### config.mk
export PLATFORM = ihp-sg13g2
export DESIGN_NAME = uart_tx_apb_feeder
export DESIGN_NICKNAME = d
export VERILOG_FILES = /design/src/rtl/uart_tx_apb_feeder.sv
export SDC_FILE = /design/constraint.sdc
export NUM_CORES = 1
export LEC_CHECK = 0
export BUFFER_PORTS_ARGS = -buffer_cell sg13g2_buf_2
export CAP_MARGIN = 40
export CORE_AREA = 20 20 176 179
export DETAILED_ROUTE_END_ITERATION = 6
export DIE_AREA = 0 0 196 199
export HOLD_SLACK_MARGIN = 0.08
export PLACE_DENSITY = 0.56
export SLEW_MARGIN = 20
export SYNTH_ARGS = -nofsm -noshare
export SYNTH_HDL_FRONTEND = slang
export SYNTH_SLANG_ARGS = --single-unit
### constraint.sdc
create_clock -name PCLK -period 2.9 [get_ports PCLK]
set_input_delay 0.58 -clock PCLK [delete_from_list [all_inputs] [get_ports PCLK]]
set_output_delay 0.58 -clock PCLK [all_outputs]
set_load 0.1 [all_outputs]
### src/rtl/uart_tx_apb_feeder.sv
// rtl/uart_tx_apb_feeder.sv - APB master that queues bytes and writes them to a UART core's TX register.
// Define FEEDER_CFG_EN to program the core's baud registers after every reset.
module uart_tx_apb_feeder #(
    parameter int         DEPTH        = 8,
    parameter logic [7:0] BAUD_LO      = 8'h0D,
    parameter logic [7:0] BAUD_HI      = 8'h00,
    parameter int         GUARD_CYCLES = 4
) (
    input  logic                     PCLK,
    input  logic                     PRESET,
    input  logic [7:0]               IN_DATA,
    input  logic                     IN_VALID,
    output logic                     IN_READY,
    output logic                     M_PSEL,
    output logic                     M_PENABLE,
    output logic [1:0]               M_PADDR,
    output logic                     M_PWRITE,
    output logic [7:0]               M_PWDATA,
    input  logic                     M_PREADY,
    input  logic                     TXRDY,
    output logic [$clog2(DEPTH):0]   LEVEL,
    output logic                     BUSY
);

    localparam int AW = $clog2(DEPTH);
    localparam int GW = (GUARD_CYCLES > 1) ? $clog2(GUARD_CYCLES) : 1;
    localparam logic [AW:0]   full_level = (AW + 1)'(DEPTH);
    localparam logic [GW-1:0] guard_last = GW'(GUARD_CYCLES - 1);

    typedef enum logic [2:0] {
        CFG_LO_S,
        CFG_LO_A,
        CFG_HI_S,
        CFG_HI_A,
        IDLE,
        TX_S,
        TX_A,
        TX_GUARD
    } state_t;

`ifdef FEEDER_CFG_EN
    localparam state_t reset_state = CFG_LO_S;
    localparam logic   reset_busy  = 1'b1;
`else
    localparam state_t reset_state = IDLE;
    localparam logic   reset_busy  = 1'b0;
`endif

    state_t          state;
    logic [GW-1:0]   guard_cnt;
    logic [7:0]      mem [DEPTH];
    logic [AW-1:0]   wptr;
    logic [AW-1:0]   rptr;
    logic            push;
    logic            pop;

    assign IN_READY = (LEVEL != full_level);
    assign push     = IN_VALID && IN_READY;
    assign pop      = (state == TX_A) && M_PREADY;

    always_ff @(posedge PCLK) begin
        if (push) begin
            mem[wptr] <= IN_DATA;
        end
    end

    always_ff @(posedge PCLK or posedge PRESET) begin
        if (PRESET) begin
            wptr  <= '0;
            rptr  <= '0;
            LEVEL <= '0;
        end else begin
            if (push) begin
                wptr <= wptr + 1'b1;
            end
            if (pop) begin
                rptr <= rptr + 1'b1;
            end
            case ({push, pop})
                2'b10:   LEVEL <= LEVEL + 1'b1;
                2'b01:   LEVEL <= LEVEL - 1'b1;
                default: LEVEL <= LEVEL;
            endcase
        end
    end

    always_ff @(posedge PCLK or posedge PRESET) begin
        if (PRESET) begin
            state     <= reset_state;
            BUSY      <= reset_busy;
            guard_cnt <= '0;
            M_PSEL    <= 1'b0;
            M_PENABLE <= 1'b0;
            M_PADDR   <= 2'b00;
            M_PWRITE  <= 1'b0;
            M_PWDATA  <= 8'h00;
        end else begin
            case (state)
                // Bus is idle out of reset, so the first edge only launches the setup phase.
                CFG_LO_S: begin
                    if (!M_PSEL) begin
                        M_PSEL   <= 1'b1;
                        M_PWRITE <= 1'b1;
                        M_PADDR  <= 2'b00;
                        M_PWDATA <= BAUD_LO;
                    end else begin
                        state     <= CFG_LO_A;
                        M_PENABLE <= 1'b1;
                    end
                end
                CFG_LO_A: begin
                    if (M_PREADY) begin
                        state     <= CFG_HI_S;
                        M_PENABLE <= 1'b0;
                        M_PADDR   <= 2'b01;
                        M_PWDATA  <= BAUD_HI;
                    end
                end
                CFG_HI_S: begin
                    state     <= CFG_HI_A;
                    M_PENABLE <= 1'b1;
                end
                CFG_HI_A: begin
                    if (M_PREADY) begin
                        state     <= IDLE;
                        BUSY      <= 1'b0;
                        M_PSEL    <= 1'b0;
                        M_PENABLE <= 1'b0;
                        M_PWRITE  <= 1'b0;
                    end
                end
                IDLE: begin
                    if ((LEVEL != '0) && TXRDY) begin
                        state    <= TX_S;
                        BUSY     <= 1'b1;
                        M_PSEL   <= 1'b1;
                        M_PWRITE <= 1'b1;
                        M_PADDR  <= 2'b10;
                        M_PWDATA <= mem[rptr];
                    end
                end
                TX_S: begin
                    state     <= TX_A;
                    M_PENABLE <= 1'b1;
                end
                TX_A: begin
                    if (M_PREADY) begin
                        state     <= TX_GUARD;
                        guard_cnt <= '0;
                        M_PSEL    <= 1'b0;
                        M_PENABLE <= 1'b0;
                        M_PWRITE  <= 1'b0;
                    end
                end
                // Wait for the core to show it took the byte, so a stale TXRDY cannot relaunch.
                TX_GUARD: begin
                    if (!TXRDY || (guard_cnt == guard_last)) begin
                        state <= IDLE;
                        BUSY  <= 1'b0;
                    end else begin
                        guard_cnt <= guard_cnt + 1'b1;
                    end
                end
            endcase
        end
    end

endmodule
==> key figures, run 1 <==
Layout
  – Area grow syn2layout: 14.2%
  – Fillers: 1432
  – Layout cell share with drive strength beyond 1: 0.131
  – ANT cells: 0
  – Reg area: 4560 sq um
  – Post-layout net count: 487
  – Finished Core Util: 0.397
  – Non-filler cells, final: 475
  – Area of the multi-input gates: 3230 sq um

Worst setup path
  – Arrival @ worst endpoint: 1970 ps
  – Crit Path Class: input port to flop
  – Crit start category: input port
  – WP data required: 3080 ps
  – Critical Path Fanout Max: 8
  – CP max-delay cell: nand4_1
  – Worst r2r path cells: 5
  – CP Cell Sequence: buf_2 > inv_1 > a21oi_2 > buf_1 > nand4_1 > mux2_1
  – Crit-path max cell delay: 630 ps
  – Setup crit end kind: flop

Clock tree
  – CTS root buf: buf_8
  – Htree depth: 4
  – Clock buffer depth: 2
  – Worst-Skew Late Latency: 300 ps
  – Setup Buffers After CTS: 0
  – Post_cts resized: 0
  – Clock sinks: 93
  – Hold Buf Count CTS: 0
  – Num CTS Buffers: 17
  – CTS tree: done
  – Clock transition at path regs: 30 ps

Power
  – Power per cell area: 609 nW/um^2
  – Overall Power: 0.00582 W
  – VDD IR-drop max: 4390 uV
  – Leak pwr: 974 nW

Yosys
  – Syn avg cell area: 22.1 sq um
  – Post-synthesis instance total: 379
  – Post-Syn Area: 8380 sq um
  – Syn. warnings: 1
  – Netlist cell types: 38
  – FF+latch count, synth: 93
  – Top cell type's share of synthesized area: 0.544
  – Yosys top cell by area: dfrbpq_1
  – Top FF cell, synth: dfrbpq_1
  – Top-count cell post-synth: dfrbpq_1
  – Seq/Total Area, Yosys: 0.544
  – Area contributors post-synth: dfrbpq_1 (54%), mux2_1 (17%), mux4_1 (4.5%)
  – Most frequent cells after synthesis: dfrbpq_1 (93), mux2_1 (80), inv_1 (22)

Timing
  – Clk_skew: 2.10 ps
  – Rel. slew slack: 0.715
  – RSZ-0062 raised after global routing: false
  – Fin Setup TNS: 0 ps
  – Final WS setup: 1110 ps
  – Final Max Tran Viols: 0
  – Finish-stage setup viols: 0
  – Period utilization: 0.618
  – Final Critical Period: 1790 ps
  – Fmax: 558 MHz
  – Max-fanout violation count: 1
  – Hold Violations, Final: 0
  – Slew of the pin with the lowest slew margin: 714 ps

Detailed routing
  – Routed WL per cell: 28.4 um
  – 1st-iter DRT viols: 103
  – DR vias/cell: 6.10
  – WL Metal3: 6.74 mm
  – Via Count: 2898
  – Remaining DRCs: 0
  – Remaining antenna violation count after routing: 0
  – Wire length on Metal2: 6.56 mm
  – Detailed Route WL: 13.5 mm
  – DR pass1 iterations: 4
  – Metal4 wire len: 175 um

Floorplanning
  – Die height: 199 um
  – Row count: 41
  – Tap cells: 0
  – CORE AREA: 24100 sq um
  – DIE AREA: 39000 sq um
  – Io pins: 32
  – Starting density of the core: 0.347
  – Die W: 196 um

Global routing
  – Global-route wire length before repair: 21.3 mm
  – Vias in the first global route: 3182
  – Initial antenna violation count: 0
  – Gr ovfl total: 0
  – GR Util All Layers: 0.0490
  – Largest net degree at the start of global routing: 17

Status
  – Failing checks: fanout limit
  – Status: finished with violations

Job
  – Max_cap viols: 0

Worst hold path
  – WHS Path Cells: 2
  – Hold Path Class: flop to flop

Placement
  – Worst slack at placement: 765 ps
  – Dpl cells: 455
  – Port bufs: 31
  – Post-DP HPWL: 10.4 mm
  – Gpl congestion: 0.479
[cells in the final DEF (no fill, tap or decap), drive strengths merged]
master   n
and2     3
nor3     7
nand2b   6
nand4   10
buf     68
a21oi    6
xnor2    9
nand2   10
mux2    80
or3      3
a221oi   1
tiehi   64
nor2b    2
dfrbpq  93
a21o     3
nor4     5
mux4    10
o21ai   18
inv     26
or4      3
or2      6
a22oi   10
and4     2
and3     1
nand3   11
nor2    18
[cells by family after synthesis]
| group | count (synthesis) | synth area share |
|---|---|---|
| AOI/OAI and AO/OA | 38 | 0.0459 |
| muxes | 90 | 0.219 |
| DFF | 93 | 0.544 |
| and+or+nand+nor | 87 | 0.105 |
| xor gates and xnor gates | 9 | 0.0156 |
| other | 1 | 0.000867 |
| buffers and inverters | 61 | 0.0698 |
[layer usage]
metal	GRT usage	part of all wire	vias to the layer above
Metal5	0	0	-
Metal4	0	0.013	0
Metal3	0.0895	0.50	31
Metal2	0.108	0.49	1325
Metal1	-	-	1542
[flip-flops by register name, indices dropped and copies added, names as in the netlist]
register	count
BUSY	1
LEVEL	4
M_PADDR	2
M_PENABLE	1
M_PSEL	1
M_PWDATA	8
M_PWRITE	1
guard_cnt	2
mem	64
rptr	3
state	3
wptr	3
[per-stage QoR]
step | cell area (sq um) | hold WS [ps]
final | 9570 | 288
after global routing | 9570 | 309
after CTS | 9570 | 286
after detailed placement | 8800 | 278
after global placement | 8800 | 274
after floorplan | 8830 | 262
[cell type report]
class | instances | share of cell area
timing repair buffer | 51 | 0.0446
tie | 64 | 0.0485
inverter | 23 | 0.0133
clock inverter | 3 | 0.00171
sequential | 93 | 0.476
multi-input combinational | 224 | 0.337
clock buffer | 17 | 0.0783
[worst paths after layout]
kind                              start           end  slack, ps
setup / recovery               IN_VALID     mem[7][5]       1110
hold / removal             guard_cnt[1]  guard_cnt[1]        290
setup reg to reg               LEVEL[2]     mem[7][5]       1160
hold reg to reg            guard_cnt[1]  guard_cnt[1]        290
max in group asynchronous        PRESET   M_PWDATA[5]       1900
min in group asynchronous        PRESET   M_PWDATA[3]        720
[where the power goes]
part	internal [W]	switching, W
Combinational	0.000798	0.000928
Clock	0.000828	0.000381
Sequential	0.00260	0.000288
[critical path, delay by kind of cell]
| family | cells | cell delay, ps |
|---|---|---|
| AND/OR/NAND/NOR | 1 | 630 |
| multiplexers | 1 | 260 |
| AO/OA/AOI/OAI | 1 | 150 |
| buffers and inverters | 3 | 340 |
Note: power is estimated with default switching activity, not from simulation.
==> inputs of run 2 (changes only) <==
--- a/config.mk
+++ b/config.mk
@@ -11,7 +11,7 @@
 export DETAILED_ROUTE_END_ITERATION = 6
 export DIE_AREA = 0 0 196 199
 export HOLD_SLACK_MARGIN = 0.08
-export PLACE_DENSITY = 0.56
+export PLACE_DENSITY = 0.58
 export SLEW_MARGIN = 20
 export SYNTH_ARGS = -nofsm -noshare
 export SYNTH_HDL_FRONTEND = slang
==> constraint.sdc (replaced) <==
create_clock -name PCLK -period 1.65 [get_ports PCLK]
set_input_delay 0.33 -clock PCLK [delete_from_list [all_inputs] [get_ports PCLK]]
set_output_delay 0.33 -clock PCLK [all_outputs]
set_load 0.1 [all_outputs]
==> run 2 against run 1 <==
The run still ends with fanout limit unresolved. Setup slack worse by 780 ps. Via count up 2.3%. Critical path depth unchanged. Sequential power up 75%. Wire length up 0.86%. Die area unchanged. Register-to-register slack worse by 830 ps. Non-clock buffer count up 8. Sequential cell count unchanged. Combinational power up 77%. Critical endpoint is now mem[5][0].
==> key figures, run 2 (same netlist as run 1, synthesis figures left out) <==
Status
  – Status: finished with violations
  – Failing checks: fanout limit

Detailed routing
  – DR pass1 iterations: 4
  – Remaining DRCs: 0
  – Routed WL per cell: 28.1 um
  – Detailed Route WL: 13.6 mm
  – Via Count: 2965
  – 1st-iter DRT viols: 158
  – Remaining antenna violation count after routing: 0
  – DR vias/cell: 6.14

Timing
  – Final Critical Period: 1320 ps
  – Fin Setup TNS: 0 ps
  – Rel. slew slack: 0.849
  – Finish-stage setup viols: 0
  – Hold Violations, Final: 0
  – Period utilization: 0.802
  – RSZ-0062 raised after global routing: false
  – Final Max Tran Viols: 0
  – Clk_skew: 4.06 ps
  – Fmax: 756 MHz
  – Slew of the pin with the lowest slew margin: 380 ps
  – Max-fanout violation count: 1

Clock tree
  – Worst-Skew Late Latency: 290 ps
  – Clock buffer depth: 2
  – Hold Buf Count CTS: 0
  – CTS tree: done
  – Clock sinks: 93
  – Htree depth: 4
  – Post_cts resized: 0
  – Num CTS Buffers: 17
  – Setup Buffers After CTS: 0
  – CTS root buf: buf_8
  – Clock transition at path regs: 30 ps

Worst setup path
  – WP data required: 1820 ps
  – Setup crit end kind: flop
  – Crit start category: flop
  – Reg2reg end: mem[5][0]
  – Worst r2r path cells: 6
  – Crit Path Class: flop to flop
  – Critical Path Fanout Max: 8
  – Arrival @ worst endpoint: 1500 ps
  – R2r setup slk: 330 ps
  – Critical R2R Launch: LEVEL[2]

Global routing
  – Gr ovfl total: 0
  – Initial antenna violation count: 0
  – Global-route wire length before repair: 21.5 mm
  – GR Util All Layers: 0.0485
  – Vias in the first global route: 3189
  – Largest net degree at the start of global routing: 17

Worst hold path
  – Hold Crit Start: IN_DATA[6]
  – Worst Hold Endpoint: mem[1][6]
  – Hold Path Class: input port to flop
  – WHS Path Cells: 2

Floorplanning
  – Die height: 199 um
  – Row count: 41
  – Io pins: 32
  – DIE AREA: 39000 sq um
  – Starting density of the core: 0.347
  – Die W: 196 um
  – Tap cells: 0
  – CORE AREA: 24100 sq um

Layout
  – Most common cell after layout, fill and taps aside: dfrbpq_1
  – Non-filler cells, final: 483
  – Number of flip-flops in the largest register: 64
  – Layout cell share with drive strength beyond 1: 0.139
  – ANT cells: 0
  – Post-layout net count: 495
  – Top reg by flops: mem
  – Top Registers: mem (64), M_PWDATA (8), LEVEL (4)
  – Most frequent cells in the layout: dfrbpq_1 (93), mux2_1 (80), tiehi (64), buf_2 (36), inv_1 (25)
  – Area grow syn2layout: 15.0%

Power
  – Power per cell area: 1060 nW/um^2
  – VDD IR-drop max: 13500 uV
  – Leak pwr: 968 nW

Job
  – Max_cap viols: 0

Placement
  – Post-DP HPWL: 10.4 mm
  – Gpl congestion: 0.486
  – Dpl cells: 463
  – Port bufs: 31
run 2: cell type report:
| class | count | area [sq um] |
|---|---|---|
| inverters | 23 | 127 |
| repair buffers | 59 | 494 |
| fillers | 1435 | 14500 |
| clock buffers | 17 | 749 |
| tie cells | 64 | 464 |
| multi-input cells | 224 | 3230 |
| clock inverters | 3 | 16.3 |
| flip-flops and latches | 93 | 4560 |
run 2: worst max-delay path, cell delays in order (launching register included):
cell and delay [ps]:
dfrbpq_1 280, nor3_2 90, a21oi_2 150, buf_1 150, nand4_1 130, buf_1 210, mux2_1 180
run 2: power breakdown:
part / total [W] / switching (W) / internal (W)
clock network: 0.00213 / 0.000676 / 0.00145
logic: 0.00306 / 0.00164 / 0.00142
registers: 0.00506 / 0.000494 / 0.00456
total: 0.0102 / 0.00281 / 0.00744
run 2: how the worst max path moves through the flow:
stage          startpoint         to  slack (ps)
2_1_floorplan    LEVEL[0]   IN_READY         150
4_1_cts          LEVEL[2]   IN_READY         310
5_1_grt          LEVEL[2]  mem[5][6]         220
3_3_place_gp     IN_VALID  mem[5][7]         290
3_5_place_dp     IN_VALID  mem[5][5]         250
6_report         LEVEL[2]  mem[5][0]         330
run 2: metrics by stage:
step / cell area (sq um) / setup slack (ps) / util / power (W) / hold slack (ps)
after floorplan: 8830 / 150 / - / 0.00764 / 262
after global placement: 8870 / 291 / 0.368 / 0.00812 / 284
after detailed placement: 8870 / 245 / 0.368 / 0.00817 / 286
after CTS: 9630 / 311 / 0.400 / 0.0103 / 275
after global routing: 9630 / 217 / 0.400 / 0.0107 / 276
final: 9630 / 327 / 0.400 / 0.0102 / 285
run 2: per-layer routing:
layer | track usage | vias to the layer above | wire length, um
Metal5 | 0 | - | 0
Metal4 | 0 | 0 | 241
Metal3 | 0.0818 | 50 | 6380
Metal2 | 0.116 | 1366 | 6970
Metal1 | - | 1549 | -
==> inputs of run 3 (changes only) <==
--- a/config.mk
+++ b/config.mk
@@ -5,13 +5,14 @@
 export SDC_FILE = /design/constraint.sdc
 export NUM_CORES = 1
 export LEC_CHECK = 0
+export ABC_AREA = 1
 export BUFFER_PORTS_ARGS = -buffer_cell sg13g2_buf_2
 export CAP_MARGIN = 40
-export CORE_AREA = 20 20 176 179
+export CORE_AREA = 20 20 175 178
 export DETAILED_ROUTE_END_ITERATION = 6
-export DIE_AREA = 0 0 196 199
+export DIE_AREA = 0 0 195 198
 export HOLD_SLACK_MARGIN = 0.08
-export PLACE_DENSITY = 0.58
+export PLACE_DENSITY = 0.56
 export SLEW_MARGIN = 20
 export SYNTH_ARGS = -nofsm -noshare
 export SYNTH_HDL_FRONTEND = slang
==> constraint.sdc (replaced) <==
create_clock -name PCLK -period 1.3 [get_ports PCLK]
set_input_delay 0.26 -clock PCLK [delete_from_list [all_inputs] [get_ports PCLK]]
set_output_delay 0.26 -clock PCLK [all_outputs]
set_load 0.1 [all_outputs]
==> run 3 against run 2 <==
The flow still finishes with violations (fanout limit). Wire length grew 12%. Cell count up 41%. Core utilization grew 1.9 points. Clock skew up 8.8 ps. Hold slack got worse by 150 ps. Clock power rose by 34%. Critical endpoint is now IN_READY.
==> key figures, run 3 <==
Layout
  – Layout cell share with drive strength beyond 1: 0.158
  – Area of the multi-input gates: 3130 sq um
  – Reg area: 4560 sq um
  – Most common cell after layout, fill and taps aside: nand2_1
  – Area grow syn2layout: 21.5%
  – Most frequent cells in the layout: nand2_1 (112), dfrbpq_1 (89), o21ai_1 (80), tiehi (64), buf_1 (51)
  – Top reg by flops: mem
  – Number of flip-flops in the largest register: 64
  – Top Registers: mem (64), M_PWDATA (8), LEVEL (4)
  – ANT cells: 0
  – Fillers: 1513
  – Non-filler cells, final: 683
  – Post-layout net count: 683

Timing
  – Fin Setup TNS: 0 ps
  – Hold Violations, Final: 0
  – Final Max Tran Viols: 0
  – Fmax: 825 MHz
  – Finish-stage setup viols: 0
  – Clk_skew: 12.9 ps
  – Final Critical Period: 1210 ps
  – RSZ-0062 raised after global routing: true
  – Max-fanout violation count: 1
  – Rel. slew slack: 0.905
  – Period utilization: 0.932
  – Slew of the pin with the lowest slew margin: 238 ps

Yosys
  – Top FF cell, synth: dfrbpq_1
  – FF+latch count, synth: 93
  – Yosys top cell by area: dfrbpq_1
  – Syn. warnings: 1
  – Top-count cell post-synth: nand2_1
  – Seq/Total Area, Yosys: 0.551
  – Area contributors post-synth: dfrbpq_1 (55%), nand2_1 (11%), o21ai_1 (8.8%)
  – Netlist cell types: 29
  – Syn avg cell area: 15.8 sq um
  – Post-Syn Area: 8260 sq um
  – Most frequent cells after synthesis: nand2_1 (121), dfrbpq_1 (93), o21ai_1 (80)
  – Top cell type's share of synthesized area: 0.551
  – Post-synthesis instance total: 523

Clock tree
  – CTS tree: done
  – Num CTS Buffers: 17
  – CTS root buf: buf_8
  – Worst-Skew Late Latency: 300 ps
  – Clock buffer depth: 2
  – Htree depth: 4
  – Clock transition at path regs: 30 ps
  – Clock sinks: 93

Placement
  – Port bufs: 31
  – Post-DP HPWL: 11.7 mm
  – Gpl congestion: 0.515
  – Dpl cells: 636

Floorplanning
  – Row count: 41
  – Die height: 198 um
  – CORE AREA: 24000 sq um
  – Starting density of the core: 0.345
  – Tap cells: 0
  – Die W: 195 um
  – DIE AREA: 38600 sq um
  – Io pins: 32

Worst setup path
  – Arrival @ worst endpoint: 950 ps
  – Critical Path Fanout Max: 5
  – Setup crit end kind: output pin
  – WP data required: 1040 ps
  – Crit Path Class: flop to output pin
  – Crit start category: flop

Global routing
  – Vias in the first global route: 3687
  – Initial antenna violation count: 0
  – Gr ovfl total: 0
  – GR Util All Layers: 0.0546
  – Global-route wire length before repair: 23.8 mm
  – Largest net degree at the start of global routing: 17

Detailed routing
  – Wire length on Metal2: 8.38 mm
  – Detailed Route WL: 15.3 mm
  – Remaining antenna violation count after routing: 0
  – DR pass1 iterations: 4
  – Metal4 wire len: 202 um
  – Routed WL per cell: 22.3 um
  – WL Metal3: 6.66 mm
  – 1st-iter DRT viols: 204
  – Via Count: 3693
  – DR vias/cell: 5.41
  – Remaining DRCs: 0

Job
  – Max_cap viols: 0

Power
  – Int Power: 0.00889 W
  – Power per cell area: 1290 nW/um^2
  – Sw Ratio: 0.315
  – Seq pwr share: 0.479
  – VDD IR-drop max: 11800 uV
  – Switching power total: 0.00409 W
  – Leak pwr: 919 nW
  – Clock power share: 0.221
  – Gate power share: 0.300

Status
  – Failing checks: fanout limit
  – Status: finished with violations

Worst hold path
  – Hold Path Class: input port to flop
==> run 3: critical path: stages (launching register included) <==
cell and delay (ps):
dfrbpq_2 210, nor2_2 90, nand3_1 120, buf_2 230
==> run 3: stage by stage <==
| stage | setup WS, ps | instance area [sq um] | util | hold slack, ps | power (W) |
|---|---|---|---|---|---|
| CTS | 27.7 | 9910 | 0.414 | 124 | 0.0130 |
| floorplan | -509 | 8840 | - | 264 | 0.00917 |
| global route | -6.57 | 10000 | 0.419 | 96.4 | 0.0137 |
| finish | 88.3 | 10000 | 0.419 | 134 | 0.0130 |
| global placement | 97.7 | 9060 | 0.378 | 278 | 0.0100 |
| detailed placement | 46.1 | 9060 | 0.378 | 281 | 0.0101 |
==> run 3: repair_timing <==
item / CTS / global route
setup buffers: 0 / 15
hold endpoints to repair: 0 / 0
endpoints found under the setup margin: 0 / 32
resized for setup: 0 / 1
hold buffers: 0 / 0
==> run 3: cells by family (layout without fill, tap and decap cells) <==
kind of cell / Yosys count / after routing / share of synthesized area
flip-flops: 93 / 93 / 0.551
other: 1 / 64 / 0.000878
buffers and inverters: 72 / 169 / 0.0749
multiplexers: 1 / 1 / 0.00220
AND/OR/NAND/NOR: 239 / 239 / 0.235
AO/OA/AOI/OAI: 110 / 110 / 0.123
XOR/XNOR: 7 / 7 / 0.0123
==> run 3: final cells by class <==
cell class                      count  share of cell area
Clock buffer                       29              0.0833
Clock inverter                      3             0.00163
Inverter                           55              0.0327
Multi-Input combinational cell    357               0.312
Sequential cell                    93               0.455
Tie cell                           64              0.0463
Timing Repair Buffer               82              0.0692
==> run 3: power by group through the flow <==
stage | Combinational [W] | Sequential (W) | Clock [W]
finish | 0.00389 | 0.00622 | 0.00286
floorplan | 0.00231 | 0.00686 | 0
CTS | 0.00386 | 0.00623 | 0.00291
global placement | 0.00379 | 0.00623 | 0
global route | 0.00433 | 0.00632 | 0.00302
detailed placement | 0.00384 | 0.00625 | 0
==> run 3: final timing paths <==
check	slack, ps	end	start	depth (start not counted)
setup / recovery	90	IN_READY	LEVEL[0]	3
hold / removal	130	mem[7][4]	IN_DATA[4]	3
setup reg to reg	90	M_PWDATA[4]	rptr[0]	8
hold reg to reg	290	mem[2][6]	mem[2][6]	2
max in group asynchronous	690	M_PWDATA[5]	PRESET	3
min in group asynchronous	300	state[0]	PRESET	2
==> run 3: layer usage <==
metal   track usage  share of wire  up-vias
Metal5            0         0.0012        -
Metal4            0          0.013        4
Metal3       0.0876           0.44       47
Metal2        0.136           0.55     1631
Metal1            -              -     2011
